===== config.mk =====
export PLATFORM = asap7
export DESIGN_NAME = muldiv_unit
export DESIGN_NICKNAME = d
export VERILOG_FILES = /design/src/rtl/buraq_pkg.sv /design/src/rtl/muldiv_divider.sv /design/src/rtl/muldiv_unit.sv
export SDC_FILE = /design/constraint.sdc
export NUM_CORES = 2
export LEC_CHECK = 0
export CORE_MARGIN = 1
export CORE_UTILIZATION = 55
export CORNER = BC
export DETAILED_ROUTE_END_ITERATION = 8
export DONT_BUFFER_PORTS = 1
export PLACE_DENSITY = 0.83
export REMOVE_ABC_BUFFERS = 1
export SLEW_MARGIN = 0
export SYNTH_ARGS = -nofsm -noshare
export SYNTH_HDL_FRONTEND = slang
export SYNTH_SLANG_ARGS = --single-unit

===== constraint.sdc =====
# times in ps, capacitances in fF
create_clock -name clk -period 820 [get_ports clk]
set_input_delay 164 -clock clk [delete_from_list [all_inputs] [get_ports clk]]
set_output_delay 164 -clock clk [all_outputs]
set_load 2 [all_outputs]

===== src/rtl/buraq_pkg.sv =====
// Shared definitions for the RV32M multiply/divide unit: group code, func3
// encodings and the control FSM state type.
package buraq_pkg;

    localparam logic [2:0] M_GRP     = 3'b011;

    localparam logic [2:0] F3_MUL    = 3'b000;
    localparam logic [2:0] F3_MULH   = 3'b001;
    localparam logic [2:0] F3_MULHSU = 3'b010;
    localparam logic [2:0] F3_MULHU  = 3'b011;
    localparam logic [2:0] F3_DIV    = 3'b100;
    localparam logic [2:0] F3_DIVU   = 3'b101;
    localparam logic [2:0] F3_REM    = 3'b110;
    localparam logic [2:0] F3_REMU   = 3'b111;

    typedef enum logic [1:0] {
        ST_IDLE = 2'd0,
        ST_MUL  = 2'd1,
        ST_DIV  = 2'd2,
        ST_DONE = 2'd3
    } state_e;

endpackage


===== src/rtl/muldiv_divider.sv =====
// Iterative radix-2 restoring divider on unsigned 32-bit magnitudes.
// Takes 32 cycles after start_i; done_o pulses the cycle after the last step.
module muldiv_divider (
    input  logic        clk,
    input  logic        rst,
    input  logic        start_i,
    input  logic [31:0] dividend_i,
    input  logic [31:0] divisor_i,
    output logic        done_o,
    output logic [31:0] quotient_o,
    output logic [31:0] remainder_o
);

    logic [31:0] quo_q, quo_d, rem_q, rem_d, dvs_q, dvs_d;
    logic [4:0]  cnt_q, cnt_d;
    logic        act_q, act_d, done_q, done_d;
    logic [32:0] shifted, diff;

    always_comb begin
        quo_d   = quo_q;
        rem_d   = rem_q;
        dvs_d   = dvs_q;
        cnt_d   = cnt_q;
        act_d   = act_q;
        done_d  = 1'b0;
        // quo_q doubles as the dividend shift register: its MSB feeds the
        // partial remainder while quotient bits enter at the LSB.
        shifted = {rem_q, quo_q[31]};
        diff    = shifted - {1'b0, dvs_q};
        if (start_i) begin
            quo_d = dividend_i;
            rem_d = '0;
            dvs_d = divisor_i;
            cnt_d = '0;
            act_d = 1'b1;
        end else if (act_q) begin
            if (diff[32]) begin
                rem_d = shifted[31:0];
                quo_d = {quo_q[30:0], 1'b0};
            end else begin
                rem_d = diff[31:0];
                quo_d = {quo_q[30:0], 1'b1};
            end
            cnt_d = cnt_q + 5'd1;
            if (cnt_q == 5'd31) begin
                act_d  = 1'b0;
                done_d = 1'b1;
            end
        end
    end

    always_ff @(posedge clk) begin
        if (rst) begin
            quo_q  <= '0;
            rem_q  <= '0;
            dvs_q  <= '0;
            cnt_q  <= '0;
            act_q  <= 1'b0;
            done_q <= 1'b0;
        end else begin
            quo_q  <= quo_d;
            rem_q  <= rem_d;
            dvs_q  <= dvs_d;
            cnt_q  <= cnt_d;
            act_q  <= act_d;
            done_q <= done_d;
        end
    end

    assign done_o      = done_q;
    assign quotient_o  = quo_q;
    assign remainder_o = rem_q;

endmodule


===== src/rtl/muldiv_unit.sv =====
// RV32M multiply/divide unit: single-cycle 33x33 multiply, iterative divide
// with sign fixup, result held until overwritten by the next operation.
module muldiv_unit
    import buraq_pkg::*;
(
    input  logic        clk,
    input  logic        rst,
    input  logic [5:0]  alu_control_i,
    input  logic [31:0] operand_a_i,
    input  logic [31:0] operand_b_i,
    input  logic        start_i,
    output logic        busy_o,
    output logic        done_o,
    output logic [31:0] result_o
);

    state_e      state_q, state_d;
    logic [31:0] a_q, b_q, result_q, result_d;
    logic [2:0]  f3_q;
    logic        accept, req_signed;
    logic [31:0] dvd_mag, dvs_mag;
    logic        div_done;
    logic [31:0] div_quo, div_rem;

    assign busy_o = (state_q == ST_MUL) || (state_q == ST_DIV);
    assign done_o = (state_q == ST_DONE);
    assign accept = start_i && !busy_o && (alu_control_i[5:3] == M_GRP);

    // Divider is fed magnitudes straight from the ports at acceptance so its
    // 32 iterations begin on the very next edge.
    assign req_signed = ~alu_control_i[0];
    assign dvd_mag = (req_signed && operand_a_i[31]) ? -operand_a_i : operand_a_i;
    assign dvs_mag = (req_signed && operand_b_i[31]) ? -operand_b_i : operand_b_i;

    muldiv_divider u_div (
        .clk         (clk),
        .rst         (rst),
        .start_i     (accept && alu_control_i[2]),
        .dividend_i  (dvd_mag),
        .divisor_i   (dvs_mag),
        .done_o      (div_done),
        .quotient_o  (div_quo),
        .remainder_o (div_rem)
    );

    logic signed [32:0] ma, mb;
    logic signed [63:0] prod;
    logic [31:0]        mul_res;

    always_comb begin
        ma      = {(f3_q == F3_MULH || f3_q == F3_MULHSU) && a_q[31], a_q};
        mb      = {(f3_q == F3_MULH) && b_q[31], b_q};
        prod    = 64'(ma) * 64'(mb);
        mul_res = (f3_q == F3_MUL) ? prod[31:0] : prod[63:32];
    end

    logic        div_signed;
    logic [31:0] div_res;

    always_comb begin
        div_signed = ~f3_q[0];
        if (b_q == 32'd0)
            div_res = f3_q[1] ? a_q : 32'hFFFF_FFFF;
        else if (f3_q[1])
            div_res = (div_signed && a_q[31]) ? -div_rem : div_rem;
        else
            div_res = (div_signed && (a_q[31] ^ b_q[31])) ? -div_quo : div_quo;
    end

    always_comb begin
        state_d  = state_q;
        result_d = result_q;
        case (state_q)
            ST_IDLE, ST_DONE: begin
                if (accept)
                    state_d = alu_control_i[2] ? ST_DIV : ST_MUL;
                else
                    state_d = ST_IDLE;
            end
            ST_MUL: begin
                state_d  = ST_DONE;
                result_d = mul_res;
            end
            ST_DIV: begin
                if (div_done) begin
                    state_d  = ST_DONE;
                    result_d = div_res;
                end
            end
            default: state_d = ST_IDLE;
        endcase
    end

    always_ff @(posedge clk) begin
        if (rst) begin
            state_q  <= ST_IDLE;
            result_q <= '0;
            a_q      <= '0;
            b_q      <= '0;
            f3_q     <= '0;
        end else begin
            state_q  <= state_d;
            result_q <= result_d;
            if (accept) begin
                a_q  <= operand_a_i;
                b_q  <= operand_b_i;
                f3_q <= alu_control_i[2:0];
            end
        end
    end

    assign result_o = result_q;

endmodule

# --- Word level (Yosys, flattened, before mapping) ---
# Index checks and enable logic that the tools add are counted.
totals:
  ff_bits: 204
  out_inout_bits: 34
  wordCells: 73
classes:
  n_addsub: 6
  mul: 1
  n_eq_ne: 8
  muxes: 22
  bitwise_logic: 4
  reduce_logical: 21
ops:
  columns: ["operator", "count"]
  rows:
  - ["$mux W32", 12]
  - ["$neg A32 Y32", 4]
  - ["$mul A33 B33 Y64", 1]
  - ["$pmux W32 S2", 1]
  - ["$sub A33 B32 Y33", 1]
  - ["$logic_not A32 Y1", 1]
  - ["$logic_and A1 B1 Y1", 9]
  - ["$eq A3 B2 Y1 const B", 2]
  - ["$mux W2", 3]
  - ["$pmux W2 S3", 1]
  - ["$add A5 B1 Y5 const B", 1]
  - ["$eq A5 B5 Y1 const B", 1]
  - ["$mux W1", 5]
  - ["$eq A2 B2 Y1 const B", 2]
  - ["$reduce_bool A2 Y1", 2]
  - ["$reduce_or A2 Y1", 2]
  - ["$eq A3 B1 Y1 const B", 1]
  - ["$logic_not A3 Y1", 1]
  - ["$not A1 Y1", 3]
  - ["$reduce_or A3 Y1", 1]
  - ["$eq A2 B1 Y1 const B", 1]
  - ["$logic_not A2 Y1", 1]
  - ["$logic_or A1 B1 Y1", 2]
  - ["$ne A2 B1 Y1 const B", 1]
  - ["other kinds (3)", 3]

# --- Logic depth before layout (Yosys ltp) ---
logic_depth:
  depth_word: 7
  ltp_mapped: 39
  ltp_nobuf: 35

# --- By module ---
# From an unflattened synthesis, not the netlist that was laid out.
hier_totals:
  hier_cells: 7231
  area_unflattened_um2: 772.550
by_module_without_submodules:
  columns: ["module", "instances", "cells_per_inst", "area_each_um2", "seq_area_each_um2"]
  rows:
  - ["muldiv_unit", 1, 6366, 664.658, 29.452]
  - ["muldiv_divider", 1, 865, 107.892, 30.035]

# --- Worst setup path after synthesis ---
# OpenSTA, ideal clock, no wires.
synth_path:
  path_kind: "register to register"
  startpoint: "register a_q[2]"
  endpoint: "register result_q[14], in the netlist result_o[14]"
  arrival_time_ps: 906.3
  slack_ps: -96.4
  path_stages_with_launch: 34
  path_buffers: 5
  path_cell_list: "DFFHQNx1 > BUFx2 > BUFx2 > BUFx2 > BUFx2 > BUFx2 > NOR2x1 > FAx1 > FAx1 > FAx1 > OR3x1 > AND2x2 > XOR2x2 > FAx1 > INVx1 > FAx1 > FAx1 > INVx1 > FAx1 > INVx1 > MAJx2 > MAJx2 > OA211x2 > OA31x2 > OA31x2 > OA21x2 > OA21x2 > OA211x2 > AO211x2 > AND2x2 > XNOR2x2 > OA211x2 > OR3x1 > OA211x2"
synth_via:
  elab_chain_cells: 3
synth_rtl:
  columns: ["element", "line", "rtl"]
  rows:
  - ["start: declaration", "muldiv_unit.sv:18", "logic [31:0] a_q, b_q, result_q, result_d;"]
  - ["start signal: assignment", "muldiv_unit.sv:105", "a_q <= operand_a_i;"]
  - ["$mul A33 B33 Y64", "muldiv_unit.sv:53", "prod = 64'(ma) * 64'(mb);"]
  - ["$mux W32", "muldiv_unit.sv:54", "mul_res = (f3_q == F3_MUL) ? prod[31:0] : prod[63:32];"]
  - ["$pmux W32 S2", "muldiv_unit.sv:73", "case (state_q)"]
  - ["end signal: assignment", "muldiv_unit.sv:103", "result_q <= result_d;"]
  - ["end: declaration", "muldiv_unit.sv:18", null]
# No other way between the ends.
# A chain may end at the register's enable or synchronous reset.

# --- Worst setup path in the final report ---
layout_path:
  startpoint: "register a_q[4]"
  endpoint: "register result_q[14], in the netlist result_o[14]"
# Same word-level chain as after synthesis.

==> results.yml <==
logic_synthesis:
  synthArstFlopShare: 0
  syn_area_um2: 755.5
  synth_commonest_cells: "INVx1 (1962), NOR2x1 (1060), FAx1 (1031)"
  yosysMostFrequentCell: "INVx1"
  synth_area_leader_cell: "FAx1"
  synth_area_leaders: "FAx1 (28%), NOR2x1 (12%), INVx1 (11%), DFFHQNx1 (7.9%), XNOR2x2 (7.2%)"
  avgSynthCellArea_um2: 0.1062
  ys_seq_elements: 204
  synth_top_area_frac: 0.2786
  netlist_instances: 7116
  yosys_most_used_dff: "DFFHQNx1"
  yosys_warnings: 1
  yosysSeqAreaShare: 0.07874
  synthDistinctLibCells: 42
drt:
  routed-wl-m3_mm: 9.506
  drc_errors: 0
  ant_nets: 0
  top_layer: "M7"
  routed-wl-m4_mm: 4.152
  drt_iter0_markers: 1734
  dr.pass1.iters: 7
  drt_wl_total_mm: 19.51
  m2_length_mm: 4.881
  via_count: 56186
  wire_per_inst_um: 2.636
  avgViaCountPerCell: 7.592
setup_path:
  reg2reg_setup_slack_ps: -3
  path_class: "reg -> reg"
  slowest_stage: "FAx1"
  crit_path_start_kind: "flop"
  ff2ff_path_depth: 37
  rr_startpoint: "a_q[4]$_SDFFE_PP0P_"
  critPathTopFamily: "compound AO/OA/AOI/OAI gates"
  worst-path-buf-inv: 8
  cp.arrival_ps: 882
  endpoint_kind: "flop"
  cpPeakStageDelay_ps: 41
  cp_common_cell: "FAx1"
  crit_required_ps: 879
  r2r-end: "result_o[14]$_SDFFE_PP0P_"
  crit_path_max_fanout: 6
clock_tree:
  cts_buffers: 14
  cts_tree: "built"
  cts_max_path_buffers: 3
  postCtsHoldBufs: 0
  cts.root.buffer_cell: "BUFx8"
  cts.sinks: 204
  clk_pin_slew_ps: 12
  htree_num_levels: 1
  insertion_delay_ps: 65
sta:
  finalSetupTns_ps: -2.963
  slew_violations: 0
  rsz0062_at_grt: "true"
  worst_clock_skew_ps: 6.668
  fmax_ghz: 1.215
  hold_viol: 0
  timing.final.crit_share: 1.004
  worstMarginPinSlew_ps: 257.8
  hold-worst-slack_ps: 40.64
  setup_viol: 1
  post-route-min-period_ps: 823.0
  slew-limit-headroom: 0.1942
  final.setup.worst_slack_ps: -2.963
floorplan:
  die-area_mm2: 0.001526
  die_x_um: 39.06
  core_mm2: 0.001358
  initial_core_util: 0.5562
  io_pins: 107
  die_y_um: 39.06
  core.rowCount: 136
power_and_ir_drop:
  p_per_area_mw_per_mm2: 1755
  ir_worst_vdd_uv: 3666
  p_leak_nw: 618.2
  total_power_mw: 1.365
grt:
  grt_pass1_vias: 53084
  grt.total_usage: 0.1521
  grt_pass1_wl_mm: 29.30
  grt_start_max_net_pins: 77
  grt_overflow: 0
finish:
  fillers: 6066
  area_delta_synth_final_pct: 2.934
  antenna_cells: 0
  fin_util: 0.5725
  final_nets: 8157
  drive_gt1_frac: 0.2492
run:
  max-cap-violations: 0
run_status:
  status: "complete, but fails checks"
  violations: "setup timing"
place:
  portBuffers: 0
  place_ws_ps: -47.27
  globalplace.congestion: 0.6574
  dp_hpwl_mm: 16.00
min_path:
  whs_path_depth: 1
  hold_end: "result_o[3]$_SDFFE_PP0P_"
  hold_class: "reg -> reg"
  min_from: "result_o[3]$_SDFFE_PP0P_"
[worst register-to-register path, delay by kind of cell, from the launching register on]
family / cells / stage delay [ps]
AOI/OAI and AO/OA: 12 / 252
adders and majority gates: 9 / 234
and+or+nand+nor: 5 / 95
buffers and inverters: 8 / 129
DFF: 1 / 39
xor gates and xnor gates: 3 / 70
[registers in the layout (all words and copies together) (netlist names)]
register	cells
u_div.done_o	1
u_div.act_q	1
a_q	32
u_div.dvs_q	32
u_div.remainder_o	32
u_div.cnt_q	5
u_div.quotient_o	32
result_o	32
f3_q	3
state_q	2
b_q	32
[placed cells by master, fill, tap and decap left out, drive strengths merged, types with 106 or more instances in the layout]
| cell type | count |
|---|---|
| NAND2 | 247 |
| MAJ | 106 |
| XOR2 | 196 |
| INV | 1963 |
| AND3 | 179 |
| BUF | 364 |
| AND2 | 138 |
| AO21 | 272 |
| OA211 | 187 |
| XNOR2 | 338 |
| FA | 1031 |
| OA21 | 158 |
| OR3 | 154 |
| DFFHQN | 204 |
| OR2 | 202 |
| NOR2 | 1060 |
[area by class of cell]
class | count | area [um2] | share of cell area
tap | 341 | 9.944 | 0.01279
sequential | 204 | 59.63 | 0.07668
clock inverter | 2 | 0.4228 | 0.0005437
clock buffer | 21 | 5.263 | 0.006768
timing repair buffer | 343 | 35.82 | 0.04607
inverter | 1962 | 85.91 | 0.1105
multi-input combinational | 4528 | 580.6 | 0.7467
[per-layer routing]
layer | GRT usage | up-vias
M1 | - | 18592
M2 | 0.3203 | 31226
M3 | 0.3103 | 5750
M4 | 0.07416 | 584
M5 | 0.03862 | 26
M6 | 0.0007256 | 8
M7 | 0.002288 | -
[worst max path at each step]
stage	start	to	slack, ps	depth (start not counted)
global placement	a_q[2]$_SDFFE_PP0P_	result_o[14]$_SDFFE_PP0P_	-39	30
finish	a_q[4]$_SDFFE_PP0P_	result_o[14]$_SDFFE_PP0P_	-3	37
global route	a_q[4]$_SDFFE_PP0P_	result_o[14]$_SDFFE_PP0P_	-22	37
floorplan	b_q[31]$_SDFFE_PP0P_	result_o[30]$_SDFFE_PP0P_	-250	31
CTS	a_q[4]$_SDFFE_PP0P_	result_o[28]$_SDFFE_PP0P_	0.04	35
detailed placement	a_q[2]$_SDFFE_PP0P_	result_o[14]$_SDFFE_PP0P_	-47	30
[cell families (layout without fill, tap and decap cells)]
kind of cell               count (synthesis)  count (layout)  share of synthesized area
and+or+nand+nor                         2047            2047                     0.2393
DFF                                      204             204                    0.07874
xor gates and xnor gates                 534             534                     0.1134
adders and majority gates               1137            1137                     0.2970
buffers and inverters                   2384            2328                     0.1543
AOI/OAI and AO/OA                        810             810                     0.1172
[timing repair]
item,in CTS,in global routing
setup endpoints to repair,28,28
pin swaps,19,128
setup buffers,14,87
cloned,0,1
resized for setup,6,60
[power breakdown]
part	leakage (nW)	internal (mW)	total, mW	switching [mW]
sequential	34.0	0.392	0.412	0.0198
clock	5.35	0.179	0.333	0.154
combinational	579	0.280	0.619	0.339
[per-stage QoR]
| step | cell area [um2] | instances |
|---|---|---|
| after floorplan | 724.7 | 6694 |
| after global placement | 760.4 | 7277 |
| after global routing | 777.6 | 7401 |
| final | 777.6 | 7401 |
| after detailed placement | 760.4 | 7277 |
| after CTS | 767.4 | 7313 |
(Power assumes the default switching activity.)
